[src/rtl/uart_tx_sched_if.sv]
// Handshake bundle shared by the requesters, the scheduler and the UART serializer.
// The master side drives requests and serializer status. The slave side is the scheduler.
interface uart_tx_sched_if #(
    parameter int NUM_REQ = 4,
    parameter int DATA_W  = 8
);
    logic [NUM_REQ-1:0]        req_valid;
    logic [NUM_REQ*DATA_W-1:0] req_data;
    logic [NUM_REQ-1:0]        req_last;
    logic [NUM_REQ-1:0]        req_ready;
    logic                      tx_start;
    logic [DATA_W-1:0]         tx_data;
    logic                      tx_busy;

    modport master (
        output req_valid, req_data, req_last, tx_busy,
        input  req_ready, tx_start, tx_data
    );

    modport slave (
        input  req_valid, req_data, req_last, tx_busy,
        output req_ready, tx_start, tx_data
    );
endinterface

[src/rtl/uart_tx_sched.sv]
// Round-robin scheduler sharing one byte-wide UART serializer among NUM_REQ requesters.
// It holds the grant for a packet, is capped by MAX_BURST and is dropped after HOLD_TIMEOUT idle cycles.
module uart_tx_sched #(
    parameter int NUM_REQ      = 4,
    parameter int DATA_W       = 8,
    parameter int MAX_BURST    = 16,
    parameter int HOLD_TIMEOUT = 64
) (
    input  logic               clk,
    input  logic               reset,
    uart_tx_sched_if.slave     bus,
    output logic [NUM_REQ-1:0] grant,
    output logic               active
);
    localparam int IDX_W = (NUM_REQ > 1) ? $clog2(NUM_REQ) : 1;

    typedef enum logic [1:0] {
        IDLE,
        LOAD,
        START,
        WAIT
    } state_t;

    state_t            state;
    state_t            state_next;
    logic [IDX_W-1:0]  owner;
    logic [IDX_W-1:0]  last_winner;
    logic [IDX_W-1:0]  winner;
    logic [IDX_W-1:0]  cand;
    logic              winner_found;
    logic [7:0]        burst_cnt;
    logic [7:0]        hold_cnt;
    logic              last_lat;
    logic [DATA_W-1:0] tx_data_q;
    logic [DATA_W-1:0] req_bytes [NUM_REQ];
    logic              take_grant;
    logic              accept;
    logic              hold_inc;
    logic              release_now;
    logic              reload;

    for (genvar i = 0; i < NUM_REQ; i++) begin : g_bytes
        assign req_bytes[i] = bus.req_data[i*DATA_W +: DATA_W];
    end

    // Scan downward so the last hit is the index nearest to last_winner + 1.
    always_comb begin
        winner       = last_winner;
        winner_found = 1'b0;
        cand         = '0;
        for (int i = NUM_REQ; i >= 1; i--) begin
            cand = IDX_W'((int'(last_winner) + i) % NUM_REQ);
            if (bus.req_valid[cand]) begin
                winner       = cand;
                winner_found = 1'b1;
            end
        end
    end

    always_ff @(posedge clk) begin
        if (reset) begin
            state <= IDLE;
        end else begin
            state <= state_next;
        end
    end

    always_comb begin
        state_next    = state;
        take_grant    = 1'b0;
        accept        = 1'b0;
        hold_inc      = 1'b0;
        release_now   = 1'b0;
        reload        = 1'b0;
        bus.req_ready = '0;
        bus.tx_start  = 1'b0;
        case (state)
            IDLE: begin
                if (winner_found) begin
                    take_grant = 1'b1;
                    state_next = LOAD;
                end
            end
            LOAD: begin
                bus.req_ready = grant;
                // An offered byte beats a timeout landing in the same cycle.
                if (bus.req_valid[owner]) begin
                    accept     = 1'b1;
                    state_next = START;
                end else if (hold_cnt == 8'(HOLD_TIMEOUT - 1)) begin
                    release_now = 1'b1;
                    state_next  = IDLE;
                end else begin
                    hold_inc = 1'b1;
                end
            end
            START: begin
                bus.tx_start = 1'b1;
                state_next   = WAIT;
            end
            WAIT: begin
                if (!bus.tx_busy) begin
                    if (last_lat || burst_cnt == 8'(MAX_BURST)) begin
                        release_now = 1'b1;
                        state_next  = IDLE;
                    end else begin
                        reload     = 1'b1;
                        state_next = LOAD;
                    end
                end
            end
            default: state_next = IDLE;
        endcase
    end

    always_ff @(posedge clk) begin
        if (reset) begin
            grant       <= '0;
            owner       <= '0;
            last_winner <= IDX_W'(NUM_REQ - 1);
            burst_cnt   <= '0;
            hold_cnt    <= '0;
            last_lat    <= 1'b0;
            tx_data_q   <= '0;
        end else begin
            if (take_grant) begin
                grant     <= NUM_REQ'(1) << winner;
                owner     <= winner;
                burst_cnt <= '0;
                hold_cnt  <= '0;
            end
            if (accept) begin
                tx_data_q <= req_bytes[owner];
                last_lat  <= bus.req_last[owner];
                burst_cnt <= burst_cnt + 8'd1;
            end
            if (hold_inc) begin
                hold_cnt <= hold_cnt + 8'd1;
            end
            if (reload) begin
                hold_cnt <= '0;
            end
            // A timeout release also advances the rotation past this owner.
            if (release_now) begin
                grant       <= '0;
                last_winner <= owner;
            end
        end
    end

    assign bus.tx_data = tx_data_q;
    assign active      = (state != IDLE);
endmodule

[src/flat_wrapper.sv]
// flat-port wrapper written by rule: the top's interface ports become plain ports
module uart_tx_sched_flat 
#(
    parameter int NUM_REQ      = 4,
    parameter int DATA_W       = 8,
    parameter int MAX_BURST    = 16,
    parameter int HOLD_TIMEOUT = 64
)
  (clk, reset, grant, active, bus_req_valid, bus_req_data, bus_req_last, bus_tx_busy, bus_req_ready, bus_tx_start, bus_tx_data);
  uart_tx_sched_if #(.NUM_REQ(NUM_REQ), .DATA_W(DATA_W)) bus_i ();
  input  logic clk;
  input  logic reset;
  output logic [NUM_REQ-1:0] grant;
  output logic active;
  input wire logic [$bits(bus_i.req_valid)-1:0] bus_req_valid;
  input wire logic [$bits(bus_i.req_data)-1:0] bus_req_data;
  input wire logic [$bits(bus_i.req_last)-1:0] bus_req_last;
  input wire logic [$bits(bus_i.tx_busy)-1:0] bus_tx_busy;
  output wire logic [$bits(bus_i.req_ready)-1:0] bus_req_ready;
  output wire logic [$bits(bus_i.tx_start)-1:0] bus_tx_start;
  output wire logic [$bits(bus_i.tx_data)-1:0] bus_tx_data;
  assign bus_i.req_valid = bus_req_valid;
  assign bus_i.req_data = bus_req_data;
  assign bus_i.req_last = bus_req_last;
  assign bus_i.tx_busy = bus_tx_busy;
  assign bus_req_ready = bus_i.req_ready;
  assign bus_tx_start = bus_i.tx_start;
  assign bus_tx_data = bus_i.tx_data;
  uart_tx_sched #(.NUM_REQ(NUM_REQ), .DATA_W(DATA_W), .MAX_BURST(MAX_BURST), .HOLD_TIMEOUT(HOLD_TIMEOUT)) u_core (.clk(clk), .reset(reset), .bus(bus_i), .grant(grant), .active(active));
endmodule
[config.mk]
export PLATFORM = ihp-sg13g2
export DESIGN_NAME = uart_tx_sched_flat
export DESIGN_NICKNAME = d
export VERILOG_FILES = /design/src/rtl/uart_tx_sched_if.sv /design/src/rtl/uart_tx_sched.sv /design/src/flat_wrapper.sv
export SDC_FILE = /design/constraint.sdc
export NUM_CORES = 1
export LEC_CHECK = 0
export ABC_AREA = 1
export BUFFER_PORTS_ARGS = -buffer_cell sg13g2_buf_2
export CORE_MARGIN = 25
export CORE_UTILIZATION = 59
export CTS_CLUSTER_DIAMETER = 60
export DETAILED_ROUTE_END_ITERATION = 16
export PLACE_DENSITY = 0.83
export SLEW_MARGIN = 5
export SYNTH_ARGS = -nofsm -noshare
export SYNTH_HDL_FRONTEND = slang
export SYNTH_SLANG_ARGS = --single-unit
export TNS_END_PERCENT = 10
[constraint.sdc]
create_clock -name clk -period 2.8 [get_ports clk]
set_clock_uncertainty 0.05 [all_clocks]
set_input_delay 0.14 -clock clk [delete_from_list [all_inputs] [get_ports clk]]
set_output_delay 0.14 -clock clk [all_outputs]
set_load 0.02 [all_outputs]
[ihp-sg13g2_excerpts/config.mk]
# From ihp-sg13g2/config.mk (excerpt)
# A value set with ?= is a default, which the design's own settings replace.
export DONT_USE_CELLS += \
sg13g2_lgcp_1 \
sg13g2_sighold \
sg13g2_slgcp_1 \
sg13g2_dfrbp_2
export CORE_MARGIN ?= 17.5
export PLACE_DENSITY ?= 0.65
export MIN_ROUTING_LAYER    ?= Metal2
export MAX_ROUTING_LAYER    ?= Metal5
[ihp-sg13g2_excerpts/tech.lef]
# From ihp-sg13g2/lef/sg13g2_tech.lef (excerpt)
LAYER Metal1
  TYPE ROUTING ;
  DIRECTION HORIZONTAL ;
  PITCH 0.42 ;
  WIDTH 0.16 ;
END Metal1
LAYER Metal2
  TYPE ROUTING ;
  DIRECTION VERTICAL ;
  PITCH 0.48 ;
  WIDTH 0.20 ;
END Metal2
LAYER Metal3
  TYPE ROUTING ;
  DIRECTION HORIZONTAL ;
  PITCH 0.42 ;
  WIDTH 0.20 ;
END Metal3
LAYER Metal4
  TYPE ROUTING ;
  DIRECTION VERTICAL ;
  PITCH 0.48 ;
  WIDTH 0.20 ;
END Metal4
LAYER Metal5
  TYPE ROUTING ;
  DIRECTION HORIZONTAL ;
  PITCH 0.42 ;
  WIDTH 0.20 ;
END Metal5
# From ihp-sg13g2/lef/sg13g2_stdcell.lef (excerpt)
SITE CoreSite
  CLASS CORE ;
  SIZE 0.48 BY 3.78 ;
END CoreSite
[ihp-sg13g2_excerpts/setRC.tcl]
# From ihp-sg13g2/setRC.tcl (excerpt)
# Resistance in kohm and capacitance in pF, per um of wire. Final timing uses extracted values instead.
set_layer_rc -layer Metal2 -resistance 2.53519E-03 -capacitance 1.69121E-04
set_layer_rc -layer Metal3 -resistance 1.54329E-03 -capacitance 1.82832E-04
set_layer_rc -layer Metal4 -resistance 6.31424E-04 -capacitance 1.66454E-04
set_layer_rc -layer Metal5 -resistance 6.84051E-04 -capacitance 8.57431E-05
set_wire_rc -signal -resistance 2.07259E-03 -capacitance 1.73072E-04
set_wire_rc -clock -resistance 2.48603E-03 -capacitance 1.44812E-04
[ihp-sg13g2_excerpts/cells.lib]
/* An excerpt, not the whole library; the values are those that the flow read. Cells: for some kinds
   of gate, the type with the most instances after synthesis. It also covers part of the worst setup
   path after layout. Some of that path's arcs have their delay table, in full. Everything else is
   left out. */
/* ihp-sg13g2/lib/sg13g2_stdcell_typ_1p20V_25C.lib */
library (sg13g2_stdcell_typ_1p20V_25C) {
  delay_model : table_lookup;
  capacitive_load_unit (1,pf);
  leakage_power_unit : "1pW";
  time_unit : "1ns";
  voltage_unit : "1V";
  nom_temperature : 25;
  nom_voltage : 1.2;
  operating_conditions (sg13g2_stdcell_typ_1p20V_25C) {
    process : 1;
    temperature : 25;
    voltage : 1.2;
  }
  lu_table_template (TIMING_DELAY_7x7ds1) {
    variable_1 : input_net_transition;
    variable_2 : total_output_net_capacitance;
  }
  cell (sg13g2_a21oi_1) {
    area : 9.072;
    cell_leakage_power : 114.477;
    pin (Y) {
      direction : "output";
      function : "!((A1*A2)+B1)";
      max_capacitance : 0.3;
      timing () {
        related_pin : "A1";
        timing_sense : negative_unate;
        timing_type : combinational;
        cell_fall (TIMING_DELAY_7x7ds1) {
          index_1 ("0.0186, 0.0966, 0.174, 0.3294, 0.6408, 1.263, 2.5074");
          index_2 ("0.001, 0.0234, 0.039, 0.0648, 0.108, 0.18, 0.3");
          values ( \
            "0.0394872, 0.134277, 0.198303, 0.303911, 0.480465, 0.77393, 1.26324", \
            "0.0686326, 0.176287, 0.240891, 0.346468, 0.522885, 0.816986, 1.30587", \
            "0.0868663, 0.213236, 0.281434, 0.38842, 0.564757, 0.85844, 1.34795", \
            "0.112125, 0.271752, 0.351187, 0.467424, 0.647851, 0.941855, 1.43065", \
            "0.147382, 0.359059, 0.459309, 0.598676, 0.801644, 1.10879, 1.59943", \
            "0.194549, 0.483526, 0.615471, 0.796653, 1.04631, 1.40214, 1.92879", \
            "0.256659, 0.649864, 0.832757, 1.07519, 1.40579, 1.85542, 2.48437" \
          );
        }
      }
    }
    pin (A1) {
      direction : "input";
      capacitance : 0.00301392;
      rise_capacitance : 0.00298592;
      fall_capacitance : 0.00304192;
    }
    pin (A2) {
      direction : "input";
      capacitance : 0.00304949;
      rise_capacitance : 0.00309582;
      fall_capacitance : 0.00300316;
    }
    pin (B1) {
      direction : "input";
      capacitance : 0.00287829;
      rise_capacitance : 0.0029488;
      fall_capacitance : 0.00280779;
    }
  }
  cell (sg13g2_dfrbpq_1) {
    area : 48.9888;
    cell_leakage_power : 510.516;
    pin (Q) {
      direction : "output";
      function : "IQ";
      max_capacitance : 0.3;
      timing () {
        related_pin : "CLK";
        timing_sense : non_unate;
        timing_type : rising_edge;
        cell_rise (TIMING_DELAY_7x7ds1) {
          index_1 ("0.0186, 0.0966, 0.174, 0.3294, 0.6408, 1.263, 2.5074");
          index_2 ("0.001, 0.0234, 0.039, 0.0648, 0.108, 0.18, 0.3");
          values ( \
            "0.156312, 0.221556, 0.264872, 0.336742, 0.456284, 0.655461, 0.98727", \
            "0.193883, 0.259702, 0.303134, 0.374646, 0.494267, 0.693571, 1.02603", \
            "0.219552, 0.28525, 0.328671, 0.400172, 0.519756, 0.718981, 1.05283", \
            "0.258003, 0.323679, 0.367198, 0.438686, 0.558207, 0.75734, 1.0894", \
            "0.313349, 0.378983, 0.422406, 0.494019, 0.613563, 0.812697, 1.14462", \
            "0.389671, 0.455303, 0.498808, 0.570266, 0.689911, 0.889149, 1.22102", \
            "0.492522, 0.55849, 0.601935, 0.673454, 0.793027, 0.992345, 1.32417" \
          );
        }
      }
    }
    pin (CLK) {
      direction : "input";
      capacitance : 0.00276968;
      rise_capacitance : 0.00296935;
      fall_capacitance : 0.00253673;
    }
    pin (D) {
      direction : "input";
      capacitance : 0.00141962;
      rise_capacitance : 0.00140953;
      fall_capacitance : 0.00142972;
    }
    pin (RESET_B) {
      direction : "input";
      capacitance : 0.00508666;
      rise_capacitance : 0.00509659;
      fall_capacitance : 0.00507838;
    }
    ff (IQ,IQN) {
      clear : "RESET_B'";
      clocked_on : "CLK";
      next_state : "D";
    }
  }
  cell (sg13g2_inv_1) {
    area : 5.4432;
    cell_leakage_power : 63.0032;
    pin (Y) {
      direction : "output";
      function : "!(A)";
      max_capacitance : 0.3;
    }
    pin (A) {
      direction : "input";
      capacitance : 0.00286745;
      rise_capacitance : 0.0029192;
      fall_capacitance : 0.00281571;
    }
  }
  cell (sg13g2_nand2_1) {
    area : 7.2576;
    cell_leakage_power : 81.2456;
    pin (Y) {
      direction : "output";
      function : "!(A*B)";
      max_capacitance : 0.3;
    }
    pin (A) {
      direction : "input";
      capacitance : 0.00288593;
      rise_capacitance : 0.00292764;
      fall_capacitance : 0.00284422;
    }
    pin (B) {
      direction : "input";
      capacitance : 0.00297812;
      rise_capacitance : 0.00309603;
      fall_capacitance : 0.0028602;
    }
  }
  cell (sg13g2_o21ai_1) {
    area : 9.072;
    pin (Y) {
      direction : "output";
      function : "!((A1+A2)*B1)";
      max_capacitance : 0.3;
      timing () {
        related_pin : "A2";
        timing_sense : negative_unate;
        timing_type : combinational;
        cell_fall (TIMING_DELAY_7x7ds1) {
          index_1 ("0.0186, 0.0966, 0.174, 0.3294, 0.6408, 1.263, 2.5074");
          index_2 ("0.001, 0.0234, 0.039, 0.0648, 0.108, 0.18, 0.3");
          values ( \
            "0.0393224, 0.133673, 0.19786, 0.304057, 0.481726, 0.777599, 1.27088", \
            "0.0625656, 0.168741, 0.233757, 0.340186, 0.518086, 0.81456, 1.30742", \
            "0.0752713, 0.197652, 0.26575, 0.373535, 0.551716, 0.848064, 1.34173", \
            "0.0903018, 0.244209, 0.320506, 0.435625, 0.617644, 0.914489, 1.40805", \
            "0.105905, 0.314431, 0.408094, 0.540585, 0.739224, 1.04678, 1.54334", \
            "0.119384, 0.412472, 0.536391, 0.703169, 0.938571, 1.28172, 1.80436", \
            "0.127418, 0.532428, 0.707497, 0.935265, 1.23622, 1.65535, 2.25106" \
          );
        }
      }
    }
    pin (A1) {
      direction : "input";
      capacitance : 0.00337155;
      rise_capacitance : 0.00346418;
      fall_capacitance : 0.00327892;
    }
    pin (A2) {
      direction : "input";
      capacitance : 0.0033406;
      rise_capacitance : 0.00352754;
      fall_capacitance : 0.00315366;
    }
    pin (B1) {
      direction : "input";
      capacitance : 0.00320963;
      rise_capacitance : 0.00329962;
      fall_capacitance : 0.00311964;
    }
  }
}
After elaboration in Yosys (flattened, before gate mapping):

Index checks and enable logic that the tools add are counted.

* add/subtract/negate cells: 6
* $lt $le $gt $ge: 6
* eq/ne operators: 8
* shift-type cells: 1
* multiplexer cells: 49
* bitwise logic cells: 1
* reductions and logical operators: 8

Operators by type and width (count)
* 8-bit two-way mux: 5
* 1-bit two-way mux: 26
* 8-bit by 1-bit adder with 8-bit output (second input constant): 2
* 8-bit binary-select mux with 2-bit select: 1
* 2-bit two-way mux: 8
* 2-bit by 3-bit < comparator with 1-bit output (second input constant): 5
* 1-bit binary-select mux with 2-bit select: 6
* 8-bit by 5-bit equality test with 1-bit output (second input constant): 1
* 8-bit by 6-bit equality test with 1-bit output (second input constant): 1
* 2-bit one-hot mux with 4 select lines: 1
* 2-bit nonzero test: 3
* 2-bit by 1-bit adder with 2-bit output (second input constant): 2
* 2-bit adder (second input constant): 2
* 2-bit equality test (second input constant): 2
* 4-bit two-way mux: 1
* 2-bit OR reduction: 2
* 1-bit by 2-bit << shifter with 4-bit output (first input constant): 1
* 3-bit greater-or-equal comparator (second input constant): 1
* 3-bit by 1-bit != test with 1-bit output (second input constant): 1
* 2-bit inverter with 3-bit output: 1
* 3-bit AND reduction: 1
* 2-bit by 1-bit equality test with 1-bit output (second input constant): 1
* 2-bit zero test: 1
* 2-bit by 1-bit != test with 1-bit output (second input constant): 1
* 3 further kinds: 3

* register bits: 35
* input port bits: 43

Logic depth before layout (Yosys ltp):

* depth in word-level cells: 11
* depth in mapped cells: 12
* depth with buffers taken out: 11

Worst setup path before layout:

Ideal clock, no wire load.

* path kind: flip-flop to flip-flop
* from: reg u_core.hold_cnt[1]
* to: reg u_core.grant[0]
* arrival: 0.890 ns
* setup slack: 1.740 ns
* cell stages (with the launch flop): 11
* path buffers: 0
* clock period less this slack: 1.060 ns
* path through: dfrbpq_1 -> nand2_2 -> nor2b_2 -> and2_2 -> nand2_2 -> nor2_2 -> nand3_1 -> nand2_2 -> nor2_1 -> nand2_1 -> nor2_1

* cells in the longest elaborated chain, start to end: 5

RTL lines
* start: declaration: line uart_tx_sched.sv:32 `logic [7:0] hold_cnt;`
* start signal: assignment: line uart_tx_sched.sv:138 `hold_cnt <= hold_cnt + 8'd1;`
* 8-bit by 6-bit equality test with 1-bit output: line uart_tx_sched.sv:90 `end else if (hold_cnt == 8'(HOLD_TIMEOUT - 1)) begin`
* 1-bit two-way mux: line uart_tx_sched.sv:90
* 1-bit two-way mux: line uart_tx_sched.sv:87 `if (bus.req_valid[owner]) begin`
* 1-bit one-hot mux with 2 select lines: line uart_tx_sched.sv:77 `case (state)`
* 2-bit OR reduction (no line)
* end signal: assignment: line uart_tx_sched.sv:127 `grant <= NUM_REQ'(1) << winner;`
* end: declaration: line uart_tx_sched.sv:12 `output logic [NUM_REQ-1:0] grant,`

No other way between the ends.
A chain may end at the register's enable or synchronous reset.

Worst setup path in the final report:

* from: reg u_core.owner[0]
* to: reg u_core.tx_data_q[3], in the netlist u_core.bus.tx_data[3]

* cells in the longest elaborated chain, start to end: 4
* elaborated cells on any way between the ends: 8
* those cells by class: mux (7); bitwise (1)

RTL lines
* start: declaration: line uart_tx_sched.sv:26 `logic [IDX_W-1:0] owner;`
* start signal: assignment: line uart_tx_sched.sv:128 `owner <= winner;`
* 1-bit binary-select mux with 2-bit select or 2-bit inverter with 3-bit output (tied branches): line uart_tx_sched.sv:87, uart_tx_sched.sv:133
* 1-bit two-way mux (implied by the code) or 8-bit binary-select mux with 2-bit select (tied branches): line uart_tx_sched.sv:87, uart_tx_sched.sv:133
* 1-bit two-way mux or 8-bit two-way mux (tied branches): line uart_tx_sched.sv:87, uart_tx_sched.sv:133
* 1-bit two-way mux or 8-bit two-way mux (tied branches): line uart_tx_sched.sv:77, uart_tx_sched.sv:133
* end signal: assignment: line uart_tx_sched.sv:133 `tx_data_q <= req_bytes[owner];`
* end: declaration: line uart_tx_sched.sv:34 `logic [DATA_W-1:0] tx_data_q;`

Parallel ways exist; a longest one is shown, timed or not. The select of a mux whose other input is x is not followed.

Cells and area after synthesis, for the excerpt's cell types:

Instances and area
* a21oi_1: count 54, total area 489.9 um^2
* nand2_1: count 46, total area 333.8 um^2
* dfrbpq_1: count 35, total area 1714.6 um^2
* inv_1: count 31, total area 168.7 um^2
* o21ai_1: count 28, total area 254.0 um^2
* types not in the excerpt (22): count 107, total area 1112.2 um^2
* total: count 301, total area 4073.3 um^2

Slew, load and delay along the final worst setup path:

Loads are pin plus wire capacitance. Wire resistance can move a delay away from a plain table lookup.

* path kind: flip-flop to flip-flop
* launch clock arrival: 0.2191 ns

Arcs
* dfrbpq_1: timing arc CLK to Q, transitions rise to rise, wire delay to the input 0.0000 ns, input transition 0.0399 ns, load capacitance 0.0182 pF, arc delay 0.2166 ns, output arrival 0.4356 ns
* buf_1: timing arc A to X, transitions rise to rise, wire delay to the input 0.0000 ns, input transition 0.0814 ns, load capacitance 0.0358 pF, arc delay 0.1768 ns, output arrival 0.6125 ns
* a21oi_1: timing arc A1 to Y, transitions rise to fall, wire delay to the input 0.0002 ns, input transition 0.1512 ns, load capacitance 0.0045 pF, arc delay 0.1005 ns, output arrival 0.7132 ns
* a22oi_1: timing arc A1 to Y, transitions fall to rise, wire delay to the input 0.0000 ns, input transition 0.0677 ns, load capacitance 0.0136 pF, arc delay 0.1475 ns, output arrival 0.8607 ns
* nand2_1: timing arc A to Y, transitions rise to fall, wire delay to the input 0.0002 ns, input transition 0.1479 ns, load capacitance 0.0215 pF, arc delay 0.1782 ns, output arrival 1.0391 ns
* inv_2: timing arc A to Y, transitions fall to rise, wire delay to the input 0.0003 ns, input transition 0.1549 ns, load capacitance 0.0309 pF, arc delay 0.1128 ns, output arrival 1.1522 ns
* buf_1: timing arc A to X, transitions rise to rise, wire delay to the input 0.0001 ns, input transition 0.0962 ns, load capacitance 0.0273 pF, arc delay 0.1599 ns, output arrival 1.3122 ns
* buf_1: timing arc A to X, transitions rise to rise, wire delay to the input 0.0002 ns, input transition 0.1175 ns, load capacitance 0.0354 pF, arc delay 0.1885 ns, output arrival 1.5009 ns
* o21ai_1: timing arc A2 to Y, transitions rise to fall, wire delay to the input 0.0003 ns, input transition 0.1502 ns, load capacitance 0.0040 pF, arc delay 0.0869 ns, output arrival 1.5881 ns
* a21oi_1: timing arc B1 to Y, transitions fall to rise, wire delay to the input 0.0000 ns, input transition 0.0592 ns, load capacitance 0.0037 pF, arc delay 0.0749 ns, output arrival 1.6630 ns

* arrival: 1.6630 ns
* required time: 2.8450 ns
* setup slack: 1.1819 ns

==> metrics.md <==
| Metric | Value |
|---|---|
| H-tree depth | `3` |
| WL/cell | `20.2 um` |
| Synth area leaders | `dfrbpq_1 42%, a21oi_1 12%, nand2_1 8.2%` |
| Sequential share of the synthesized area | `0.421` |
| Net Sw Frac | `0.219` |
| P_int | `913 uW` |
| TritonCTS clock tree | `built` |
| Max Freq | `618 MHz` |
| Post-synth top area share | `0.421` |
| Clk sinks | `35` |
| Initial antenna violation count | `0` |
| CP cell instances | `buf_1 > a21oi_1 > a22oi_1 > nand2_1 > inv_2 > buf_1 > buf_1 > o21ai_1 > a21oi_1` |
| Rel. slew slack | `0.899` |
| Syn_area_per_cell | `between 10 and 15 um^2` |
| Final setup violation count | `0` |
| CP startpoint | `u_core.owner[0]` |
| Synth area leader | `dfrbpq_1` |
| 1st-pass router iterations | `4` |
| Gr ovfl total | `0` |
| Number of CTS-inserted buffers | `9` |
| Buf/Inv on CP | `4` |
| Most common library cells after synthesis | `54 x a21oi_1, 46 x nand2_1, 35 x dfrbpq_1` |
| Dpl cells | `401` |
| Clock Latency Late Sink | `0.22 ns` |
| DRC marker count from the first detailed-route iteration | `93` |
| Share of layout cells above drive strength 1 | `0.219` |
| Post-synthesis compound-gate area fraction | `0.191` |
| Metal4 wire len | `216 um` |
| Root Buffer | `buf_4` |
| Period utilization | `0.578` |
| Ant diodes | `0` |
| Rows | `21` |
| Maximum fanout along the worst path | `8` |
| Total Routed Length | `8.40 mm` |
| RSZ-0062 raised after global routing | `false` |
| Most frequent cell on the critical path | `buf_1` |
| Combinational share of power | `0.172` |
| Final ANT Viol Nets | `0` |
| Netlist cell types | `27` |
| Worst Setup End Kind | `register` |
| Simple-gate area share of the yosys netlist | `0.253` |
| Reg2Reg Setup Slack | `1.18 ns` |
| Main synth FF type | `dfrbpq_1` |
| # fillers | `321` |
| PnR Total Power | `1.17 mW` |
| Setup crit start kind | `register` |
| Main combinational cell family by area after synthesis | `simple AND/OR/NAND/NOR gates` |
| Post-synthesis mux area share | `0.0401` |
| Synthesized flop and latch total | `35` |
| Critical R2R Launch | `u_core.owner[0]` |
| Chip height | `133 um` |
| Via Count | `2199` |
| Xor-xnor portion of the synthesized cell area | `0.0107` |
| Hold WC Path Type | `input pin to register` |
| Synth Instances | `301` |
| WP data arrival | `1.66 ns` |
| Die width | `133 um` |
| P per Cell Area | `233 mW/mm^2` |
| WS Path Type | `register to register` |
| Max-fanout violation count | `0` |
| Final Hold Viols | `0` |
| Layout area overhead | `23.2%` |
| First-pass GRT wire length | `13.6 mm` |
| Clock share of power | `0.205` |
| Count leader, synth | `a21oi_1` |
| Core area | `0.00655 mm^2` |
| Vias/cell | `5.30` |
| Largest net degree at the start of global routing | `9` |
| Nets | `about 460` |
| CP max-delay cell | `dfrbpq_1` |
| # hold bufs at CTS | `0` |
| WL Metal3 | `3.57 mm` |
| Longest Clk Path Bufs | `2` |
| Status | `finished, final reports clean` |
| Placed Area | `0.00486 mm^2` |
| Total negative slack | `0 ns` |
| Non-filler cells, final | `415` |
| Delay of the slowest critical-path stage | `0.22 ns` |
| Vias in the first global route | `2214` |
| Worst vdd ir | `4.13 mV` |
| Final Slew Violations | `0` |
| Worst R2R Path Depth | `9` |
| Worst slew pin tran | `0.254 ns` |
| Min-delay src | `reset` |
| Post-CTS Setup Inserts | `0` |
| Initial Util | `0.622` |
| Number of cells on the critical path | `9` |
| Critical path destination | `u_core.bus.tx_data[3]` |
| Lkg Pwr | `around 120 nW` |
| Reg power frac | `0.623` |
| Yosys synthesis warning count | `1` |
| Io pins | `61` |
| Max-cap viol count | `0` |
| DRC viols | `0` |
| Total GRT Usage | `0.0677` |
| Top delay family on crit path | `buffers and inverters` |
| Req. time, crit path | `2.84 ns` |
| Detail Placement HPWL | `7.08 mm` |
| RePlAce Congestion | `between 0.5 and 0.6` |
| Routed Metal2 length | `about 4.6 mm` |
| Port buffer count | `60` |
| Well Taps | `0` |
| Post-CTS Resized | `0` |
| Worst R2R End | `u_core.bus.tx_data[3]` |
| Mapped Area | `0.00407 mm^2` |
| CTS clk-pin slew, worst paths | `0.04 ns` |
| Min Clock Period, post-route | `1.62 ns` |
| Die footprint | `roughly 0.018 mm^2` |
| Cell area after layout | `about 0.005 mm^2` |
| P_sw | `between 200 and 300 uW` |
-- final cells by class --
type | instances | area [um^2] | share of cell area
Clock buffer | 9 | 131 | 0.0260
Clock inverter | 5 | 27.2 | 0.00542
Inverter | 36 | 216 | 0.0430
Multi-Input combinational cell | 219 | 2010 | 0.401
Sequential cell | 35 | 1710 | 0.342
Tie cell | 35 | 254 | 0.0506
Timing Repair Buffer | 76 | 660 | 0.132
-- worst reg2reg max path, stage delays in order, from the launching register on --
cell,delay [ns]
dfrbpq_1,0.22
buf_1,0.18
a21oi_1,0.10
a22oi_1,0.15
nand2_1,0.18
inv_2,0.11
buf_1,0.16
buf_1,0.19
o21ai_1,0.09
a21oi_1,0.07
-- power by group through the flow --
stage	Sequential (mW)	Clock (mW)	Combinational, mW
2_1_floorplan	0.743	0	0.121
3_3_place_gp	0.736	0	0.196
3_5_place_dp	0.736	0	0.200
4_1_cts	0.729	0.243	0.201
5_1_grt	0.731	0.264	0.226
6_report	0.728	0.239	0.201
-- state kept, by name, indices dropped and copies added (netlist names) --
name                count
u_core.last_lat         1
u_core.last_winner      2
u_core.owner            2
u_core.grant            4
u_core.bus.tx_data      8
u_core.hold_cnt         8
u_core.burst_cnt        8
u_core.state            2
-- stage by stage --
stage	util	worst slack (ns)	hold slack [ns]
floorplan	-	1.74	0.210
global placement	0.741	1.30	0.238
detailed placement	0.741	1.20	0.254
CTS	0.766	1.19	0.0165
global route	0.766	0.965	0.0145
finish	0.766	1.18	0.0212
-- cells by family (layout without fill, tap and decap cells) --
logic type	Yosys count	count (layout)
and+or+nand+nor	122	122
AOI/OAI and AO/OA	85	85
other	1	35
muxes	9	9
xor gates and xnor gates	3	3
buffers and inverters	46	126
DFF	35	35
-- metal layers --
metal,global-route usage,share of wire
Metal5,0,0.0037
Metal4,0,0.026
Metal3,0.103,0.43
Metal2,0.176,0.54
-- worst min path at each step --
stage                     cells after the start             endpoint  slack [ns]
after global routing                          2      u_core.owner[0]        0.01
after global placement                        2  u_core.burst_cnt[6]        0.24
final                                         2      u_core.owner[1]        0.02
after CTS                                     2      u_core.owner[1]        0.02
after detailed placement                      2  u_core.burst_cnt[7]        0.25
after floorplan                               2  u_core.burst_cnt[1]        0.21
-- layout by cell type, fill, tap and decap left out --
cell / count
buf_2: 60
a21oi_1: 54
nand2_1: 46
inv_1: 36
dfrbpq_1: 35
tiehi: 35
o21ai_1: 28
nor2_1: 22
nand3_1: 20
buf_1: 16
nand2_2: 10
mux2_1: 9
buf_4: 9
nor2b_1: 6
nand2b_1: 6
nor2_2: 4
inv_4: 3
xnor2_1: 3
a22oi_1: 2
nor2b_2: 2
nand4_1: 2
inv_2: 2
nand3b_1: 2
and2_2: 1
nor3_1: 1
a21o_1: 1
(Power assumes the default switching activity.)
